This design was run with modified .lib files in place of the original ASAP7 PDK's. Gate delays, capacitances and power were changed (see the excerpt below), so these are not the results of the original ASAP7. The PDK's .lef, .gds and wire RC files are unchanged.

### config.mk
export PLATFORM = asap7
export DESIGN_NAME = core_pipe_wb
export DESIGN_NICKNAME = d
export VERILOG_FILES = /design/src/rtl/core_pipe_wb.sv
export SDC_FILE = /design/constraint.sdc
export NUM_CORES = 1
export LEC_CHECK = 0
export BUFFER_PORTS_ARGS = -buffer_cell BUFx2_ASAP7_75t_R
export CAP_MARGIN = 40
export CORE_ASPECT_RATIO = 1.4
export CORE_MARGIN = 1
export CORE_UTILIZATION = 45
export CORNER = WC
export CTS_BUF_LIST = BUFx8_ASAP7_75t_R
export DETAILED_ROUTE_END_ITERATION = 7
export PLACE_DENSITY = 0.72
export SLEW_MARGIN = 10
export SYNTH_ARGS = -nofsm -noshare
export SYNTH_HDL_FRONTEND = slang
export SYNTH_SLANG_ARGS = --single-unit
export WC_NLDM_LIB_FILES = /design/modified/asap7sc7p5t_AO_RVT_SS_nldm_211120.lib /design/modified/asap7sc7p5t_INVBUF_RVT_SS_nldm_220122.lib /design/modified/asap7sc7p5t_OA_RVT_SS_nldm_211120.lib /design/modified/asap7sc7p5t_SIMPLE_RVT_SS_nldm_211120.lib /design/modified/asap7sc7p5t_SEQ_RVT_SS_nldm_220123.lib
### constraint.sdc
# times in ps, capacitances in fF
create_clock -name g_clk -period 780 [get_ports g_clk]
set_input_delay 39 -clock g_clk [delete_from_list [all_inputs] [get_ports g_clk]]
set_output_delay 39 -clock g_clk [all_outputs]
set_load 10 [all_outputs]
### src/rtl/core_pipe_wb.sv
// Writeback stage: single-entry holding register feeding the register file write port.
// Loads wait here for their data-bus response, then get aligned and extended.
module core_pipe_wb #(
   parameter int unsigned XL         = 63,
   parameter int unsigned REG_ADDR_R = 4
) (
   input  logic                  g_clk,
   input  logic                  g_resetn,

   input  logic                  s_valid,
   output logic                  s_ready,
   input  logic                  s_wen,
   input  logic [REG_ADDR_R:0]   s_rd,
   input  logic [XL:0]           s_wdata,
   input  logic                  s_load,
   input  logic [1:0]            s_ld_size,
   input  logic                  s_ld_sext,
   input  logic [2:0]            s_ld_off,

   input  logic                  dmem_rsp_valid,
   output logic                  dmem_rsp_ready,
   input  logic [63:0]           dmem_rsp_rdata,
   input  logic                  dmem_rsp_error,

   output logic                  rd_wen,
   output logic [REG_ADDR_R:0]   rd_addr,
   output logic [XL:0]           rd_wdata,

   output logic                  wb_retire,
   output logic                  wb_trap,
   output logic                  hz_valid,
   output logic [REG_ADDR_R:0]   hz_rd
);

   typedef enum logic [1:0] {StEmpty, StHold, StWait} state_e;

   state_e              state_q, state_d;
   logic                wen_q;
   logic [REG_ADDR_R:0] rd_q;
   logic [XL:0]         wdata_q;
   logic [1:0]          size_q;
   logic                sext_q;
   logic [2:0]          off_q;

   logic                accept;
   logic                rd_nonzero;
   logic [63:0]         shifted;
   logic [63:0]         ld_ext;

   // The held entry drains in the same cycle a new one is captured.
   assign s_ready    = (state_q != StWait) || dmem_rsp_valid;
   assign accept     = s_valid && s_ready;
   assign rd_nonzero = (rd_q != '0);

   assign hz_valid = (state_q == StWait);
   assign hz_rd    = rd_q;
   assign rd_addr  = rd_q;

   always_comb begin
      shifted = dmem_rsp_rdata >> {off_q, 3'b000};
      ld_ext  = shifted;
      unique case (size_q)
         2'b00:   ld_ext = {{56{sext_q & shifted[7]}},  shifted[7:0]};
         2'b01:   ld_ext = {{48{sext_q & shifted[15]}}, shifted[15:0]};
         2'b10:   ld_ext = {{32{sext_q & shifted[31]}}, shifted[31:0]};
         default: ld_ext = shifted;
      endcase
   end

   always_comb begin
      state_d        = state_q;
      rd_wen         = 1'b0;
      rd_wdata       = wdata_q;
      wb_retire      = 1'b0;
      wb_trap        = 1'b0;
      dmem_rsp_ready = 1'b0;
      unique case (state_q)
         StHold: begin
            rd_wen    = wen_q && rd_nonzero;
            wb_retire = 1'b1;
            state_d   = StEmpty;
         end
         StWait: begin
            dmem_rsp_ready = 1'b1;
            rd_wdata       = ld_ext[XL:0];
            if (dmem_rsp_valid) begin
               rd_wen    = wen_q && rd_nonzero && !dmem_rsp_error;
               wb_trap   = dmem_rsp_error;
               wb_retire = 1'b1;
               state_d   = StEmpty;
            end
         end
         default: ;
      endcase
      if (accept) begin
         state_d = s_load ? StWait : StHold;
      end
   end

   always_ff @(posedge g_clk) begin
      if (!g_resetn) begin
         state_q <= StEmpty;
         wen_q   <= 1'b0;
         rd_q    <= '0;
         wdata_q <= '0;
         size_q  <= 2'b00;
         sext_q  <= 1'b0;
         off_q   <= 3'b000;
      end else begin
         state_q <= state_d;
         if (accept) begin
            wen_q   <= s_wen;
            rd_q    <= s_rd;
            wdata_q <= s_wdata;
            size_q  <= s_ld_size;
            sext_q  <= s_ld_sext;
            off_q   <= s_ld_off;
         end
      end
   end

endmodule

### asap7_excerpts/config.mk
# Excerpt of asap7/config.mk
# A value set with ?= is a default, which the design's own settings replace.
export DONT_USE_CELLS          = *x1p*_ASAP7* *xp*_ASAP7*
export DONT_USE_CELLS          += SDF* ICG*
export PLACE_DENSITY ?= 0.60
export MIN_ROUTING_LAYER       ?= M2
export MIN_CLK_ROUTING_LAYER   ?= M4
export MAX_ROUTING_LAYER       ?= M7
### asap7_excerpts/tech.lef
# Excerpt of asap7/lef/asap7_tech_1x_201209.lef
LAYER M1
  TYPE ROUTING ;
  DIRECTION VERTICAL ;
  PITCH 0.036 ;
  WIDTH 0.018 ;
END M1
LAYER M2
  TYPE ROUTING ;
  DIRECTION HORIZONTAL ;
  WIDTH 0.018 ;
  PITCH 0.045 0.036 ;
END M2
LAYER M3
  TYPE ROUTING ;
  DIRECTION VERTICAL ;
  PITCH 0.036 ;
  WIDTH 0.018 ;
END M3
LAYER M4
  TYPE ROUTING ;
  DIRECTION HORIZONTAL ;
  PITCH 0.048 ;
  WIDTH 0.024 ;
END M4
LAYER M5
  TYPE ROUTING ;
  DIRECTION VERTICAL ;
  PITCH 0.048 ;
  WIDTH 0.024 ;
END M5
LAYER M6
  TYPE ROUTING ;
  DIRECTION HORIZONTAL ;
  PITCH 0.064 ;
  WIDTH 0.032 ;
END M6
LAYER M7
  TYPE ROUTING ;
  DIRECTION VERTICAL ;
  PITCH 0.064 ;
  WIDTH 0.032 ;
  TYPE ROUTING ;
  DIRECTION VERTICAL ;
END M7
# Excerpt of asap7/lef/asap7sc7p5t_28_R_1x_220121a.lef
SITE asap7sc7p5t
  CLASS CORE ;
  SIZE 0.054 BY 0.270 ;
END asap7sc7p5t
### asap7_excerpts/setRC.tcl
# Excerpt of asap7/setRC.tcl
# Resistance in kohm and capacitance in fF, per um of wire. Final timing uses extracted values instead.
set_layer_rc -layer M2 -resistance 4.62311E-02 -capacitance 1.84542E-01
set_layer_rc -layer M3 -resistance 3.63251E-02 -capacitance 1.53955E-01
set_layer_rc -layer M4 -resistance 2.03083E-02 -capacitance 1.89434E-01
set_layer_rc -layer M5 -resistance 1.93005E-02 -capacitance 1.71593E-01
set_layer_rc -layer M6 -resistance 1.18619E-02 -capacitance 1.76146E-01
set_layer_rc -layer M7 -resistance 1.25311E-02 -capacitance 1.47030E-01
set_wire_rc -signal -resistance 3.23151E-02 -capacitance 1.73323E-01
set_wire_rc -clock -resistance 5.13971E-02 -capacitance 1.44549E-01
### asap7_excerpts/modified/cells.lib
/* Modified .lib (not the original ASAP7 values) */
/* An excerpt, not the whole library; the values are the modified ones that the flow read. It holds,
   for a selection of cell families, the type with the most instances after synthesis (run 1). It
   also covers part of the worst setup path after synthesis (run 1). Delay tables are given for some
   arcs of that path, cut to the rows and columns near its slews and loads. Further tables are
   examples, with their first few index points only. All files have the units and conditions of the
   first. Everything else is left out. */
/* /design/modified/asap7sc7p5t_AO_RVT_SS_nldm_211120.lib (modified) */
library (asap7sc7p5t_AO_RVT_SS_nldm_211120) {
  delay_model : table_lookup;
  capacitive_load_unit (1,ff);
  leakage_power_unit : "1pW";
  time_unit : "1ps";
  voltage_unit : "1V";
  nom_voltage : 0.63;
  lu_table_template (delay_template_7x7_x1) {
    variable_1 : input_net_transition;
    variable_2 : total_output_net_capacitance;
  }
  cell (AO21x1_ASAP7_75t_R) {
    area : 0.08748;
    leakage_power () {
      value : 1643.44;
    }
    pin (Y) {
      direction : output;
      function : "(A1 * A2) + (B)";
      max_capacitance : 46.08;
      timing () {
        related_pin : "A1";
        timing_sense : positive_unate;
        timing_type : combinational;
        cell_rise (delay_template_7x7_x1) {
          index_1 ("5, 10, 20");
          index_2 ("0.72, 1.44, 2.88");
          values ( \
            "23.3039, 28.2628, 37.399", \
            "24.4964, 29.4583, 38.5932", \
            "26.8029, 31.7324, 40.8703" \
          );
        }
      }
    }
    pin (A1) {
      direction : input;
      capacitance : 0.44762;
    }
    pin (A2) {
      direction : input;
      capacitance : 0.459579;
    }
    pin (B) {
      direction : input;
      capacitance : 0.460353;
    }
  }
}
/* /design/modified/asap7sc7p5t_INVBUF_RVT_SS_nldm_220122.lib (modified) */
library (asap7sc7p5t_INVBUF_RVT_SS_nldm_211120) {
  lu_table_template (delay_template_7x7_x1) {
    variable_1 : input_net_transition;
    variable_2 : total_output_net_capacitance;
  }
  cell (BUFx2_ASAP7_75t_R) {
    area : 0.0729;
    leakage_power () {
      value : 2904.29;
    }
    pin (Y) {
      direction : output;
      function : "A";
      max_capacitance : 92.16;
      timing () {
        related_pin : "A";
        timing_sense : positive_unate;
        timing_type : combinational;
        cell_fall (delay_template_7x7_x1) {
          index_1 ("20, 40, 80");
          index_2 ("5.76, 11.52");
          values ( \
            "38.226, 50.4077", \
            "44.112, 56.1674", \
            "53.947, 66.1949" \
          );
        }
      }
    }
    pin (A) {
      direction : input;
      capacitance : 0.622995;
    }
  }
  cell (INVx1_ASAP7_75t_R) {
    area : 0.04374;
    leakage_power () {
      value : 615.227;
    }
    pin (Y) {
      direction : output;
      function : "!A";
      max_capacitance : 46.08;
      timing () {
        related_pin : "A";
        timing_sense : negative_unate;
        timing_type : combinational;
        cell_rise (delay_template_7x7_x1) {
          index_1 ("40, 80, 160");
          index_2 ("1.44, 2.88, 5.76, 11.52, 23.04");
          values ( \
            "32.728, 45.0251, 67.5231, 112.261, 201.762", \
            "43.9218, 60.9073, 86.057, 130.934, 220.153", \
            "58.3904, 82.1238, 117.389, 168.171, 257.705" \
          );
        }
      }
    }
    pin (A) {
      direction : input;
      capacitance : 0.572978;
    }
  }
}
/* /design/modified/asap7sc7p5t_OA_RVT_SS_nldm_211120.lib (modified) */
library (asap7sc7p5t_OA_RVT_SS_nldm_211120) {
  lu_table_template (delay_template_7x7_x1) {
    variable_1 : input_net_transition;
    variable_2 : total_output_net_capacitance;
  }
  power_lut_template (power_template_7x7_x1) {
    variable_1 : input_transition_time;
    variable_2 : total_output_net_capacitance;
  }
  cell (OA211x2_ASAP7_75t_R) {
    area : 0.11664;
    leakage_power () {
      value : 2828.35;
    }
    pin (Y) {
      direction : output;
      function : "(A1 * B * C) + (A2 * B * C)";
      max_capacitance : 92.16;
      timing () {
        related_pin : "A1";
        timing_sense : positive_unate;
        timing_type : combinational;
        cell_rise (delay_template_7x7_x1) {
          index_1 ("5, 10, 20");
          index_2 ("1.44, 2.88, 5.76");
          values ( \
            "50.6974, 59.4403, 74.0751", \
            "52.5567, 61.2781, 75.9306", \
            "56.5248, 65.2717, 79.8986" \
          );
        }
      }
      internal_power () {
        related_pin : "C";
        when : "(!A1 * A2 * B)";
        rise_power (power_template_7x7_x1) {
          index_1 ("5, 10, 20");
          index_2 ("1.44, 2.88, 5.76");
          values ( \
            "0.112479, 0.115427, 0.119618", \
            "0.11195, 0.114906, 0.119136", \
            "0.111019, 0.11421, 0.118381" \
          );
        }
      }
    }
    pin (A1) {
      direction : input;
      capacitance : 0.484194;
    }
    pin (A2) {
      direction : input;
      capacitance : 0.515101;
    }
    pin (B) {
      direction : input;
      capacitance : 0.390488;
    }
    pin (C) {
      direction : input;
      capacitance : 0.401417;
    }
  }
}
/* /design/modified/asap7sc7p5t_SIMPLE_RVT_SS_nldm_211120.lib (modified) */
library (asap7sc7p5t_SIMPLE_RVT_SS_nldm_211120) {
  lu_table_template (delay_template_7x7_x1) {
    variable_1 : input_net_transition;
    variable_2 : total_output_net_capacitance;
  }
  power_lut_template (power_template_7x7_x1) {
    variable_1 : input_transition_time;
    variable_2 : total_output_net_capacitance;
  }
  cell (AND2x2_ASAP7_75t_R) {
    area : 0.08748;
    leakage_power () {
      value : 1784.18;
    }
    pin (Y) {
      direction : output;
      function : "(A * B)";
      max_capacitance : 92.16;
    }
    pin (A) {
      direction : input;
      capacitance : 0.456446;
    }
    pin (B) {
      direction : input;
      capacitance : 0.500196;
    }
  }
  cell (AND3x1_ASAP7_75t_R) {
    area : 0.08748;
    pin (Y) {
      direction : output;
      function : "(A * B * C)";
      max_capacitance : 46.08;
      timing () {
        related_pin : "C";
        timing_sense : positive_unate;
        timing_type : combinational;
        cell_rise (delay_template_7x7_x1) {
          index_1 ("160, 320");
          index_2 ("5.76, 11.52, 23.04");
          values ( \
            "107.005, 150.055, 234.806", \
            "123.998, 167.109, 252.257" \
          );
        }
      }
    }
    pin (A) {
      direction : input;
      capacitance : 0.559641;
    }
    pin (B) {
      direction : input;
      capacitance : 0.521356;
    }
    pin (C) {
      direction : input;
      capacitance : 0.52055;
    }
  }
  cell (NAND2x1_ASAP7_75t_R) {
    area : 0.08748;
    leakage_power () {
      value : 1081.09;
    }
    pin (Y) {
      direction : output;
      function : "(!A) + (!B)";
      max_capacitance : 46.08;
      timing () {
        related_pin : "A";
        timing_sense : negative_unate;
        timing_type : combinational;
        cell_fall (delay_template_7x7_x1) {
          index_1 ("20, 40, 80");
          index_2 ("1.44, 2.88, 5.76");
          values ( \
            "22.6329, 30.6331, 46.447", \
            "28.0369, 37.1366, 53.25", \
            "35.9324, 47.1014, 65.7591" \
          );
        }
      }
      internal_power () {
        related_pin : "B";
        rise_power (power_template_7x7_x1) {
          index_1 ("5, 10, 20");
          index_2 ("0.72, 1.44, 2.88");
          values ( \
            "0.157931, 0.162871, 0.166464", \
            "0.151445, 0.15763, 0.161914", \
            "0.146408, 0.149744, 0.15599" \
          );
        }
      }
    }
    pin (A) {
      direction : input;
      capacitance : 1.10988;
    }
    pin (B) {
      direction : input;
      capacitance : 1.10933;
    }
  }
  cell (NOR2x1_ASAP7_75t_R) {
    area : 0.08748;
    leakage_power () {
      value : 1352.53;
    }
    pin (Y) {
      direction : output;
      function : "(!A * !B)";
      max_capacitance : 46.08;
      timing () {
        related_pin : "A";
        timing_sense : negative_unate;
        timing_type : combinational;
        cell_rise (delay_template_7x7_x1) {
          index_1 ("5, 10");
          index_2 ("0.72, 1.44, 2.88");
          values ( \
            "15.3392, 20.4543, 30.5729", \
            "17.1345, 22.2875, 32.4477" \
          );
        }
      }
    }
    pin (A) {
      direction : input;
      capacitance : 1.10004;
    }
    pin (B) {
      direction : input;
      capacitance : 1.11812;
    }
  }
  cell (OR3x1_ASAP7_75t_R) {
    area : 0.08748;
    leakage_power () {
      value : 1538.23;
    }
    pin (Y) {
      direction : output;
      function : "(A) + (B) + (C)";
      max_capacitance : 46.08;
      timing () {
        related_pin : "A";
        timing_sense : positive_unate;
        timing_type : combinational;
        cell_rise (delay_template_7x7_x1) {
          index_1 ("5, 10");
          index_2 ("0.72, 1.44");
          values ( \
            "24.256, 30.4009", \
            "26.455, 32.6301" \
          );
        }
      }
    }
    pin (A) {
      direction : input;
      capacitance : 0.593113;
    }
    pin (B) {
      direction : input;
      capacitance : 0.551775;
    }
    pin (C) {
      direction : input;
      capacitance : 0.552338;
    }
  }
}
/* /design/modified/asap7sc7p5t_SEQ_RVT_SS_nldm_220123.lib (modified) */
library (asap7sc7p5t_SEQ_RVT_SS_nldm_220123) {
  lu_table_template (delay_template_7x7) {
    variable_1 : input_net_transition;
    variable_2 : total_output_net_capacitance;
  }
  power_lut_template (passive_power_template_7x1) {
    variable_1 : input_transition_time;
  }
  cell (DFFHQNx1_ASAP7_75t_R) {
    area : 0.2916;
    leakage_power () {
      value : 2707.49;
    }
    pin (QN) {
      direction : output;
      function : "IQN";
      max_capacitance : 46.08;
      timing () {
        related_pin : "CLK";
        timing_sense : non_unate;
        timing_type : rising_edge;
        cell_fall (delay_template_7x7) {
          index_1 ("5, 10");
          index_2 ("1.44, 2.88, 5.76");
          values ( \
            "62.5737, 73.1668, 88.5889", \
            "64.0387, 74.6424, 90.0688" \
          );
        }
      }
    }
    pin (CLK) {
      direction : input;
      capacitance : 0.375176;
      internal_power () {
        when : "(!D * !QN)";
        fall_power (passive_power_template_7x1) {
          index_1 ("5, 10");
          values ( \
            "0.546075, 0.543531" \
          );
        }
      }
    }
    pin (D) {
      direction : input;
      capacitance : 0.44077;
    }
    ff (IQN,IQNN) {
      clocked_on : "CLK";
      next_state : "!D";
    }
  }
}
Results with the modified .lib:
## Yosys cells after proc, flatten, opt, wreduce, memory -nomap -nowiden

Index checks and enable logic that the tools add are counted.

- Register bits: 78
- Output and inout port bits: 80
- Logic and storage cells: 39

- Equal/unequal tests: 6
- Shift-type cells: 1
- Mux-type cells: 13
- Bitwise operators: 3
- Reduce and logical (&&, ||, !) cells: 9

Operators by type and width:

| cell | count |
|---|---|
| $pmux 64 s3 | 1 |
| $mux 64 | 1 |
| $shr 64x6->64 | 1 |
| $mux 2 | 3 |
| $mux 1 | 5 |
| $reduce_bool 5->1 | 1 |
| $eq 2x1->1 const B | 2 |
| $eq 2x2->1 const B | 2 |
| $pmux 1 s2 | 2 |
| $pmux 2 s2 | 1 |
| $and 1x1->1 | 3 |
| $logic_and 1x1->1 | 3 |
| $ne 3x2->1 const B | 1 |
| $reduce_bool 3->1 | 1 |
| $logic_not 2->1 | 1 |
| $ne 2x2->1 const B | 1 |
| $reduce_and 2->1 | 1 |
| $logic_not 1->1 | 1 |
| $logic_or 1x1->1 | 1 |

## Logic depth before layout (Yosys ltp)

Gate-level depths: netlist (run 1).

- Word-level depth: 5
- Depth in mapped cells: 8
- Mapped depth without buffers: 5

## Worst setup path after synthesis (run 1)

No wires, ideal clock.

- Path kind: register to output
- From: register state_q[1]
- To: output port wb_trap
- Arrival time: 502.8 ps
- Required time: 741.0 ps
- Slack: 238.2 ps
- Stages on the path, launching flop included: 6
- Buffers on the path: 1
- Cells stage by stage: DFFHQNx1 -> INVx1 -> NAND2x1 -> BUFx2 -> INVx1 -> AND3x1

- Word-level cells in the longest chain between the ends: 2

RTL lines:

| item | RTL line | text |
|---|---|---|
| start, declared | 37 | `state_e state_q, state_d;` |
| start signal, assigned | 102 | `state_q <= StEmpty;` |
| start signal, assigned | 110 | `state_q <= state_d;` |
| $eq 2x2->1 | 77 | `unique case (state_q)` |
| $mux 1 | 77 |  |
| end, declared | 30 | `output logic wb_trap,` |

Every way passes these cells.

## Worst setup path in the final report (run 1)

- From: register off_q[2]
- To: output port rd_wdata[49]

- Word-level cells in the longest chain between the ends: 4
- Elaborated cells between the ends (all ways): 6

RTL lines:

| item | RTL line | text |
|---|---|---|
| start, declared | 43 | `logic [2:0] off_q;` |
| start signal, assigned | 117 | `off_q <= s_ld_off;` |
| $shr 64x6->64 (*) | 60 | `shifted = dmem_rsp_rdata >> {off_q, 3'b000};` |
| $and 1x1->1, on equally long branches | 65, 63, 64 |  |
| $pmux 64 s3 (*) | 62 | `unique case (size_q)` |
| $mux 64 (*) | 77 |  |
| end, declared | 27 | `output logic [XL:0] rd_wdata,` |

Every way passes the cells marked *; elsewhere a longest branch is shown, timed or not.

## The excerpt's cells in the synthesized netlist (run 1)

Instances and area:

| library cell | count | area of all instances (um^2) |
|---|---|---|
| NAND2x1 | 167 | 14.609 |
| OA211x2 | 122 | 14.230 |
| DFFHQNx1 | 78 | 22.745 |
| AO21x1 | 73 | 6.386 |
| BUFx2 | 59 | 4.301 |
| AND2x2 | 51 | 4.461 |
| INVx1 | 46 | 2.012 |
| NOR2x1 | 8 | 0.700 |
| AND3x1 | 7 | 0.612 |
| OR3x1 | 4 | 0.350 |
| other types (25) | 193 | 28.227 |
| all cells | 808 | 98.634 |

## Cell delays on the worst setup path before layout (run 1)

No wires, ideal clock.

- Path kind: register to output
- Launch clock arrival: 0.0 ps

Arc by arc:

| library cell | timing arc | edge in and out | slew at the input (ps) | load (fF) | cell delay (ps) |
|---|---|---|---|---|---|
| DFFHQNx1 | CLK to QN | rise to fall | 0.0 | 3.30 | 73.9 |
| INVx1 | A to Y | fall to rise | 47.7 | 2.40 | 43.7 |
| NAND2x1 | A to Y | rise to fall | 55.3 | 3.24 | 43.1 |
| BUFx2 | A to Y | fall to fall | 55.2 | 9.10 | 54.9 |
| INVx1 | A to Y | fall to rise | 43.9 | 14.63 | 138.2 |
| AND3x1 | C to Y | rise to rise | 256.8 | 10.00 | 149.0 |

- Arrival time: 502.8 ps
- Required time: 741.0 ps
- Slack: 238.2 ps

Results with the modified .lib:
==> results by stage, run 1 <==
Global route:
- Across every metal layer, demand over resource in global routing totals ~12%.
- The first global-routing pass estimated 4292 µm of wire.
- The final global-route overflow total is 0.
- The number of global-route vias before repair was between 7000 and 8000.
- The largest net degree at the start of global routing is 83.

STA:
- The count of final setup violators is 0.
- The minimum hold slack is roughly 24 ps.
- On the final layout, the worst clock skew is roughly 2.8 ps.
- For the pin with the worst max-slew slack, the measured transition is between 200 and 300 ps.
- Adding up every negative setup slack in the final design gives 0 ps.
- The worst slew margin relative to its limit is 20.03%.
- The final critical path time including I/O delays and setup is between 700 and 800 ps.
- The total count of hold-check failures in the final report is 0.
- The upper clock frequency limit is ~1300 MHz.
- The final cycle utilization of the critical path is between 90 and 100%.
- Setup repair after global routing left no endpoint under its margin.
- The max-slew violation total from the final report is 0.

Setup path:
- The required time of the worst setup path is about 740 ps.
- The kind of start point of the critical path is a flop.
- The worst setup path is of the flop to output port kind.
- The number of cells on the worst reg-to-reg path is 6.
- The critical register-to-register path startpoint is state_q[0]$_SDFFE_PN0P_.
- The worst register-to-register path ends at wdata_q[40]$_SDFFE_PN0P_.
- The setup slack of the worst register-to-register path is between 150 and 200 ps.
- The sum of buffers and inverters on the critical path is 2.
- The critical path startpoint is off_q[2]$_SDFFE_PN0P_.
- STA classifies the critical path endpoint as an output port.
- The critical path goes through NAND2x1 -> OA33x2 -> AND3x1 -> BUFx3 -> OA31x2 -> BUFx2.
- The largest single stage delay on the critical path is ~120 ps.
- The slowest stage of the critical path is the DFFHQNx2 cell.
- Counting buffers and inverters, the worst setup path is 6 cells deep.
- The gate family responsible for the most delay along the worst path is compound AO/OA/AOI/OAI gates.
- The arrival time of data at the critical path endpoint is about 700 ps.
- In this run the worst setup path terminates at rd_wdata[49].
- The biggest fanout along the worst timing path is 36.

Clock tree:
- The TritonCTS clock tree is done.
- The post-cts resize count is 0.
- Buffers added to address setup during post-CTS repair amount to 0.
- The H-tree depth is 3.
- Clock latency on the worst-skew pair, taken at its later pin, is about 65 ps.
- The clock slew at the register clock pins of the worst setup and hold paths is 19 ps.
- Clock tree synthesis found a total of just under 80 sinks.
- The longest clock path from root to sink contains 2 buffers.
- In this run, post-CTS hold repair placed 0 buffers.
- The master cell of the clock root buffer is BUFx8.
- The CTS buffer count is 9.

Drt:
- In this run the remaining antenna-violating nets after routing total 0.
- The detailed router finished its first iteration with roughly 240 violations.
- Detailed routing inserted a total of about 8600 vias.
- Before antenna repair, the detailed router went through 4 iterations.
- In the routed design, unresolved DRC markers number 0.
- The total wirelength of the detailed-routed design is 2913 µm.
- The vias per cell is approximately 7.7.
- The average routed wire per standard cell is ~2.6 µm.

Power and ir drop:
- The analysis attributes to cell leakage a power of roughly 1500 nW.
- Combinational logic burns around 44% of the power.
- The power density normalized to cell area is 2962 nW/µm².
- The analysis attributes to net switching a power of about 0.13 mW.
- The clock share of power is between 15 and 20%.
- The sequential cell fraction of total power is slightly below 40%.
- VDD sags by at most 0.9259 mV.
- The internal portion of the total power is between 0.2 and 0.25 mW.
- The switching power as a share of total power is around two fifths.

Synthesis:
- For this run, the number of Yosys warnings is 1.
- The number of standard cells after synthesis is about 810.
- The synthesized design contains ~80 register bits.
- Counting every net in the synthesized netlist gives 954.
- The commonest cells after synthesis are NAND2x1 (167), OA211x2 (122), DFFHQNx1 (78), AO21x1 (73), BUFx2 (59).
- The share of the synthesized area in the top cell type is approximately 23%.
- The number of distinct library cells after synthesis is 35.
- After synthesis, the share of flip-flops with an asynchronous set or reset is 0%.
- The flip-flop cell with the highest count after synthesis is DFFHQNx1.
- The most area-hungry cell type in the Yosys netlist is DFFHQNx1.
- In the post-synthesis netlist, the cell with the most instances is NAND2x1.
- By area the synthesized netlist is led by DFFHQNx1 (23%), NAND2x1 (15%), OA211x2 (14%), OA31x2 (10%), AO21x1 (6.5%).
- The sequential element share of the synthesized area is a little under a quarter.
- The mean instance size in the synthesized netlist is between 0.1 and 0.15 µm².
- The area of the mapped netlist is between 90 and 100 µm².

Floorplan:
- The I/O pin total is roughly 230.
- The vertical extent of the die is slightly below 20 µm.
- The effective utilization at floorplan is between 40% and 50%.
- The horizontal extent of the die is between 10 and 15 µm.
- The initialized floorplan defines between 60 and 70 standard-cell rows.
- The area of the core region is roughly 220 µm².
- The floorplan step defined a die boundary enclosing 283.2 µm².

Place:
- The final weighted congestion in routability-driven placement is about 0.6.
- Buffers placed on the I/O ports in this run total 225.
- The detailed placement HPWL is 2223 µm.
- The number of placed instances, taps included is 1093.

Hold path:
- The number of instances on the worst hold path is 3.
- The worst hold path belongs to the class primary input to flop.

Final layout:
- At the end of the flow, the number of nets in the layout was roughly 1100.
- The area occupied by multi-input gates is approximately 66 µm².
- 0 antenna diodes ended up in the layout.
- The finished layout holds approximately 1100 standard cells, fillers aside.
- The fill cell total of the finished layout is 1237.
- Cells with a size suffix above 1 make up 54.74% of the layout.
- The area growth from synthesis to layout is 16.66%.
- The register area is between 20 and 25 µm².

Outcome:
- The run finished with clean final reports.

Job:
- The reported max-cap violation count is 0.
-- cell type report --
cell class	instances	area share [%]
inverter	49	1.977
multi-input combinational	596	57.73
tap	128	3.244
clock inverter	7	0.2914
sequential	78	19.83
clock buffer	9	1.368
timing repair buffer	242	15.56
-- how the worst min path moves through the flow --
stage | startpoint | endpoint | slack (ps)
after detailed placement | s_load | state_q[0]$_SDFFE_PN0P_ | 95
after CTS | s_load | state_q[0]$_SDFFE_PN0P_ | 22
after floorplan | s_load | state_q[0]$_SDFFE_PN0P_ | 69
after global placement | s_load | state_q[0]$_SDFFE_PN0P_ | 94
after global routing | s_load | state_q[0]$_SDFFE_PN0P_ | 24
final | s_load | state_q[0]$_SDFFE_PN0P_ | 24
-- layer usage --
metal | vias to the layer above | wire length [µm] | track usage, %
M1 | 3231 | - | -
M2 | 4556 | 970 | 24.92
M3 | 611 | 1395 | 24.14
M4 | 174 | 291 | 3.325
M5 | 4 | 255 | 7.326
M6 | 0 | 0 | 0
M7 | - | 0 | 0
-- placed cells by master (no fill, tap or decap), types with 5 or more instances in the layout --
master and count:
OA211x2 122, AOI21x1 19, OA31x2 46, OAI21x1 16, INVx1 51, AO22x1 9, BUFx8 9, OA222x2 5
AO32x1 8, BUFx2 234, NAND2x1 167, AO211x2 6, OA21x2 37, AND3x1 7, AOI211x1 5, DFFHQNx1 75
AND2x2 51, NOR2x1 8, AO21x1 73
-- logic make-up (layout without fill, tap and decap cells) --
| group | count (synthesis) | in the layout | share of synthesized area, % |
|---|---|---|---|
| AOI/OAI and AO/OA | 353 | 353 | 45.59 |
| and+or+nand+nor | 243 | 243 | 21.76 |
| buffers and inverters | 134 | 307 | 9.593 |
| DFF | 78 | 78 | 23.06 |
-- per-stage QoR --
stage / util, % / area (µm²) / power [mW] / setup WS (ps)
finish: 53.38 / 115.1 / 0.3409 / 29.38
global route: 53.38 / 115.1 / 0.3498 / 12.15
CTS: 53.38 / 115.1 / 0.3412 / 43.13
detailed placement: 52.50 / 113.2 / 0.2825 / 118.1
global placement: 52.50 / 113.2 / 0.2823 / 126.3
floorplan: - / 98.63 / 0.2520 / 238.2
-- state kept, by name, indices dropped and copies added (netlist names) --
name,cells
wdata_q,64
wen_q,1
hz_rd,5
off_q,3
size_q,2
state_q,2
sext_q,1
-- tightest hold or removal path, stage by stage --
cell and delay, ps:
BUFx2 19, OAI21x1 15, AND2x2 32
-- power by group through the flow --
stage	Combinational [mW]	Clock, mW	Sequential [mW]
floorplan	0.120	0	0.132
global placement	0.148	0	0.134
detailed placement	0.148	0	0.134
CTS	0.149	0.0610	0.132
global route	0.154	0.0637	0.132
finish	0.149	0.0602	0.132
Note: power is estimated with default switching activity, not from simulation.
==> run 2, diff against run 1 <==
- CELL_PAD_IN_SITES_DETAIL_PLACEMENT: not set -> 2
- CELL_PAD_IN_SITES_GLOBAL_PLACEMENT: not set -> 2
- CORE_UTILIZATION: 45 -> 36
- PLACE_DENSITY: 0.72 -> 0.89
Results with the modified .lib:
==> results by stage, run 2 (synthesis results as in run 1) <==
Place:
- The number of buffers inserted by port buffering is 225.
- The congestion estimate from routability-driven global placement came to 0.5844.
- Once detailed placement completed, the half-perimeter wirelength came to roughly 2700 µm.
- Timing analysis after detailed placement gives a worst setup slack of between 70 and 80 ps.

Final layout:
- The area growth from synthesis to layout is 17.18%.
- For this run, the post-layout net count is 1124.
- The most frequent standard cell in the layout excluding fill and tap cells is BUFx2.
- 0 antenna diodes ended up in the layout.
- The top cell types in the final layout, fill and taps aside, are BUFx2 (237), NAND2x1 (167), OA211x2 (122), DFFHQNx1 (75), AO21x1 (73).
- The fill cell total of the finished layout is 1810.
- The register with the most flip-flops in the layout has between 60 and 70 of them.
- The register bank with the most flops is wdata_q.
- The fraction of layout instances using a drive strength above 1 is a little under three fifths.

Outcome:
- The run finished with clean final reports.

Hold path:
- The worst hold path startpoint is s_load.
- The number of instances on the worst hold path is 3.
- The path with the worst hold slack has its endpoint at state_q[0]$_SDFFE_PN0P_.
- The path category of the worst min-delay check is primary input to flop.

Global route:
- The final global-route overflow total is 0.
- The largest net degree at the start of global routing is between 70 and 80.
- The number of global-route vias before repair is roughly 8300.
- The first global-routing pass estimated 4912 µm of wire.
- The overall track demand over capacity in global routing is about 12%.

Floorplan:
- Once the floorplan was initialized, standard cells occupied a little over a third of the core.
- The die footprint is 345.1 µm².
- The horizontal extent of the die is ~16 µm.
- After floorplanning, the core was divided into ~70 placement rows.
- The area of the core region is between 200 and 300 µm².
- The I/O pin total is between 200 and 250.
- The floorplan step set the die height to 21.59 µm.

Setup path:
- The critical path's slowest cell is OA31x2.
- The kind of start point of the critical path is a flop.
- Walking the worst path, the cells encountered are BUFx3 -> AND2x2 -> AO221x1 -> AND3x1 -> BUFx5 -> OA31x2 -> BUFx2.
- The arrival time of data at the critical path endpoint is slightly above 700 ps.
- The largest stage delay on the critical path is ~120 ps.
- STA classifies the critical path endpoint as an output port.
- The critical register-to-register path startpoint is state_q[0]$_SDFFE_PN0P_.
- The setup path with the least slack is of type flop to output port.
- In this run the worst path has a maximum fanout of between 40 and 50.
- The critical path crosses 7 cells after its start point.
- The gate family responsible for the most delay along the worst path is buffers and inverters.
- The capture instance of the worst register-to-register path is wdata_q[54]$_SDFFE_PN0P_.
- The worst register-to-register path has a depth of 6.
- Together, buffers and inverters on the worst path number 3.
- The required time of the worst setup path is 741 ps.
- For flop-to-flop paths, the worst setup slack is about 140 ps.

Clock tree:
- Buffers inserted during clock tree synthesis total 9.
- The number of clock sinks is just under 80.
- Clock tree synthesis selected as its root buffer the cell BUFx8.
- After clock tree synthesis, the clock-pin slew on the worst setup and hold paths is between 15 and 20 ps.
- Once the clock tree was built, the setup fixing pass inserted 0 buffers.
- The H-tree generated during clock tree synthesis spans 3 levels.
- The worst-skew pair later-pin latency is around 66 ps.
- The number of buffers inserted by hold repair at cts is 0.
- The maximum buffer depth of the clock tree is 2.
- The TritonCTS clock tree is done.

Power and ir drop:
- The final total power is 0.3423 mW.
- IR analysis of the VDD net gives a maximum drop of around 0.74 mV.
- In this run the power density over the cells is about 3000 nW/µm².
- In this run the static leakage power is between 1000 and 1500 nW.

STA:
- The minimum hold slack is 24.48 ps.
- The upper clock frequency limit is 1311 MHz.
- The worst slew margin relative to its limit is roughly 17%.
- Once routing completed, OpenROAD measured the worst setup slack at around 17 ps.
- The max-slew violation total from the final report was 0.
- The count of final setup violators is 0.
- The maximum clock skew at final layout is 3.121 ps.
- The total count of hold-check failures in the final report is 0.
- Dividing the final minimum period by the clock period gives between 90% and 100%.
- The worst path in the final design needs a cycle of roughly 760 ps, including I/O delays and setup.
- Setup repair after global routing left no endpoint under its margin.
- The setup TNS after final layout is 0 ps.
- The slew at the pin closest to its max-slew limit is between 200 and 300 ps.

Job:
- The reported max-cap violation count is 0.

Drt:
- For this block, the routed nets add up to ~3400 µm of wire.
- The detail route stage leaves a number of antenna-violating nets equal to 0.
- The DRC violation total after the first TritonRoute iteration is around 220.
- The post-route DRC violation count is 0.
- The vias per cell is 7.691.
- The average routed wire per standard cell is 3.012 µm.
- Across all layers, the routed design uses around 8600 vias.
- Before antenna repair, the detailed router went through 4 iterations.
## run 2: cell types whose count changed in the layout (fill, tap and decap cells not counted)
cell / change
BUFx3: -2
BUFx2: +3
INVx1: -4
INVx2: +3
INVx3: -2
BUFx6f: +1
## run 2: worst max path at each step
stage                             from            to
6_report         off_q[1]$_SDFFE_PN0P_  rd_wdata[22]
5_1_grt          off_q[1]$_SDFFE_PN0P_  rd_wdata[45]
4_1_cts          off_q[1]$_SDFFE_PN0P_  rd_wdata[59]
3_5_place_dp     off_q[1]$_SDFFE_PN0P_  rd_wdata[45]
3_3_place_gp     off_q[1]$_SDFFE_PN0P_  rd_wdata[41]
2_1_floorplan  state_q[1]$_SDFFE_PN0P_       wb_trap
## run 2: power by group
group / internal (mW) / switching, mW / total, mW
clock: 0.0292 / 0.0295 / 0.0587
combinational: 0.0544 / 0.0966 / 0.152
sequential: 0.123 / 0.00798 / 0.131
total: 0.207 / 0.134 / 0.342
## run 2: tightest hold or removal path: cells and delay by family
kind                   cells  cell delay (ps)
AO/OA/AOI/OAI              1               15
AND/OR/NAND/NOR            1               32
buffers and inverters      1               19
## run 2: metrics by stage
stage | util [%] | instances | area, µm²
after floorplan | - | 808 | 98.63
after global placement | 42.01 | 1111 | 113.8
after detailed placement | 42.01 | 1111 | 113.8
after CTS | 42.67 | 1124 | 115.6
after global routing | 42.67 | 1124 | 115.6
final | 42.67 | 1124 | 115.6
## run 2: what timing repair did
| item | 4_1_cts | 5_1_grt |
|---|---|---|
| gates resized for setup | 0 | 1 |
| hold endpoints to repair | 0 | 0 |
| endpoints found under the setup margin | 0 | 46 |
## run 2: cell type report
type / instances / area [µm²] / share of cell area (%)
inverters: 49 / 2.260 / 1.955
well taps: 144 / 4.199 / 3.633
multi-input cells: 596 / 66.43 / 57.47
flip-flops and latches: 78 / 22.82 / 19.74
clock buffers: 9 / 1.575 / 1.362
repair buffers: 244 / 18.09 / 15.66
clock inverters: 4 / 0.2041 / 0.1766
## run 2: per-layer routing
metal / global-route usage (%) / routed length [µm] / vias up
M1: - / - / 3232
M2: 23.90 / 1219 / 4765
M3: 24.08 / 1679 / 484
M4: 3.084 / 250 / 162
M5: 5.330 / 237 / 2
M6: 0 / 0 / 0
M7: 0 / 0 / -
==> run 3, diff against run 2 <==
- CORE_UTILIZATION: 36 -> 34
- PLACE_DENSITY: 0.89 -> 0.85
- clock period: 780 -> 720 ps (I/O delays scaled with it)
Results with the modified .lib:
==> results by stage, run 3 (synthesis results as in run 1) <==
Hold path:
- The tightest min-delay check is of the primary input to flop type.
- Along the worst hold path, the cell count comes to 3.

Global route:
- The number of global-route vias before repair is between 8000 and 9000.
- Global routing consumed, over all layers together, between 10% and 20% of the routing resources.
- The final global-route overflow total is 0.
- The largest net degree at the start of global routing is a little over 100.
- The first-pass GRT wire length is a little under 5000 µm.

STA:
- Static timing analysis puts the maximum clock frequency at between 1000 and 1500 MHz.
- The final critical path time including I/O delays and setup is between 700 and 800 ps.
- The total count of hold-check failures in the final report came to 0.
- The final cycle utilization of the critical path is between 90% and 100%.
- Setup violations remaining at the end of the flow were counted as 0.
- The setup TNS after final layout is 0 ps.
- For the pin with the worst max-slew slack, the measured transition is approximately 270 ps.
- The worst slew margin relative to its limit is 15.65%.
- On the final layout, the worst clock skew is roughly 5 ps.
- The max-slew violation total from the final report was 0.
- Setup repair after global routing left no endpoint under its margin.

Final layout:
- The total inserted antenna cells is 0.
- More flip-flops sit in one register than any other, and that register is wdata_q.
- Leaving out fill and tap cells, the most frequent cells in the layout are BUFx2 (235), NAND2x1 (167), OA211x2 (122), DFFHQNx1 (75), AO21x1 (73).
- The area growth from synthesis to layout is 17.93%.
- The fraction of layout instances using a drive strength above 1 is between 50% and 60%.
- After the last flow step, the layout net total stands at ~1100.
- The flip-flop count of the largest register, all copies and words added is between 60 and 70.
- The library cell used most frequently in the layout, excluding fill and tap cells, is BUFx2.

Clock tree:
- The master cell of the clock root buffer is BUFx8.
- The maximum buffer depth of the clock tree is 2.
- The H-tree depth is 3.
- The number of clock sinks is just under 80.
- Clock tree synthesis inserted a total of 9 buffers.
- After clock tree synthesis, the clock-pin slew on the worst setup and hold paths is approximately 20 ps.
- For the worst-skew pair, the clock arrives at the later sink with an insertion delay of 67 ps.
- The TritonCTS clock tree is done.
- The number of buffers inserted by hold repair at cts is 0.

Floorplan:
- The die is about 16 µm wide.
- The total area inside the core boundary comes to about 290 µm².
- The die is approximately 22 µm tall.
- The floorplan step defined a die boundary enclosing 363.2 µm².
- For this configuration, the core starts out at a cell density of around 34%.
- After floorplanning, the core was divided into between 70 and 80 placement rows.
- During I/O placement, the number of pins put on the boundary was 226.

Drt:
- After detailed routing, the wire length on M2 is between 1000 and 1500 µm.
- After detailed routing, the average wire length per cell comes to 3.004 µm.
- The post-route DRC violation count is 0.
- The final route contains slightly below 9000 vias.
- The final layout contains routed wiring with a total length of roughly 3400 µm.
- The final antenna-violating net count is 0.
- Using the TritonRoute via totals, the vias-per-cell ratio works out to around 7.7.
- The DRC violation total after the first TritonRoute iteration is between 150 and 200.
- The routed design uses about 260 µm of M4 wire.
- Wire segments on M3 add up to about 1700 µm in the final route.
- The first detailed-routing pass took 4 iterations.

Setup path:
- STA classifies the critical path endpoint as an output port.
- The arrival time of data at the critical path endpoint is around 670 ps.
- STA puts the critical path data required time at 684 ps.
- The worst setup path is launched from a flop.
- For this design, the slowest cell found on the critical path is DFFHQNx3.
- The largest single stage delay on the critical path is 119 ps.
- The critical path goes through INVx5 -> BUFx3 -> OA33x2 -> AO31x2 -> BUFx5 -> OA31x2 -> BUFx2.
- By startpoint and endpoint, the worst setup path is classified as flop to output port.
- The logic depth of the worst register-to-register path is 6.
- In this run the worst path has a maximum fanout of 36.

Power and ir drop:
- The power density normalized to cell area is around 3200 nW/µm².
- The analysis attributes to cell leakage a power of roughly 1500 nW.
- The worst voltage drop across the vdd grid is slightly above 1 mV.
- The final total power is 0.3748 mW.

Place:
- The congestion estimate from routability-driven global placement came to 0.5784.
- The detailed placement HPWL is roughly 2700 µm.
- During placement, the flow inserted port buffers numbering roughly 230.

Outcome:
- The flow ran to the end, and the final reports show no timing, DRC or antenna violations.

Job:
- The tool flagged a number of max-cap violations equal to 0.
## run 3: cell types whose count changed in the layout (fill, tap and decap cells not counted), sizes merged
cell | before | now
INV | 53 | 56
## run 3: area by class of cell
cell class / count / area, µm²
Clock buffer: 9 / 1.575
Clock inverter: 7 / 0.4374
Fill cell: 1849 / 170.7
Inverter: 49 / 2.304
Multi-Input combinational cell: 596 / 66.48
Sequential cell: 78 / 22.82
Tap cell: 148 / 4.316
Timing Repair Buffer: 244 / 18.39
## run 3: worst paths after layout
check / end / from / slack (ps)
max reg2reg: wdata_q[25]$_SDFFE_PN0P_ / state_q[0]$_SDFFE_PN0P_ / 95
min: state_q[0]$_SDFFE_PN0P_ / s_load / 24
min reg2reg: wdata_q[4]$_SDFFE_PN0P_ / wdata_q[4]$_SDFFE_PN0P_ / 138
max: rd_wdata[21] / off_q[0]$_SDFFE_PN0P_ / 16
## run 3: metrics by stage
stage	area, µm²	cells	worst slack [ps]	util (%)	hold WS [ps]
floorplan	98.63	808	181.2	-	66.35
global placement	113.8	1111	59.37	39.64	91.17
detailed placement	113.8	1111	33.05	39.64	94.21
CTS	116.0	1129	8.364	40.43	20.62
global route	116.3	1131	0.8690	40.53	22.41
finish	116.3	1131	16.42	40.53	23.87
## run 3: report_power, final
group          internal, mW  switching [mW]
Clock                0.0328          0.0351
Sequential            0.133         0.00818
Combinational        0.0596           0.104
## run 3: timing repair
| item | 4_1_cts | 5_1_grt |
|---|---|---|
| gates resized for setup | 3 | 5 |
| pin swaps | 3 | 19 |
| endpoints found under the setup margin | 46 | 46 |
| setup buffers | 2 | 2 |
## run 3: critical path, delay by kind of cell (launching register included)
kind | cells | cell delay [ps]
AOI/OAI and AO/OA | 3 | 210
buffers and inverters | 4 | 224
DFF | 1 | 119
## run 3: routing by layer
| layer | up-vias | GRT usage (%) | part of all wire, % |
|---|---|---|---|
| M2 | 4813 | 21.96 | 35 |
| M6 | 0 | 0 | 0 |
| M4 | 180 | 3.145 | 7.7 |
| M7 | - | 0 | 0 |
| M5 | 4 | 5.628 | 7.7 |
| M1 | 3235 | - | - |
| M3 | 488 | 23.46 | 50 |
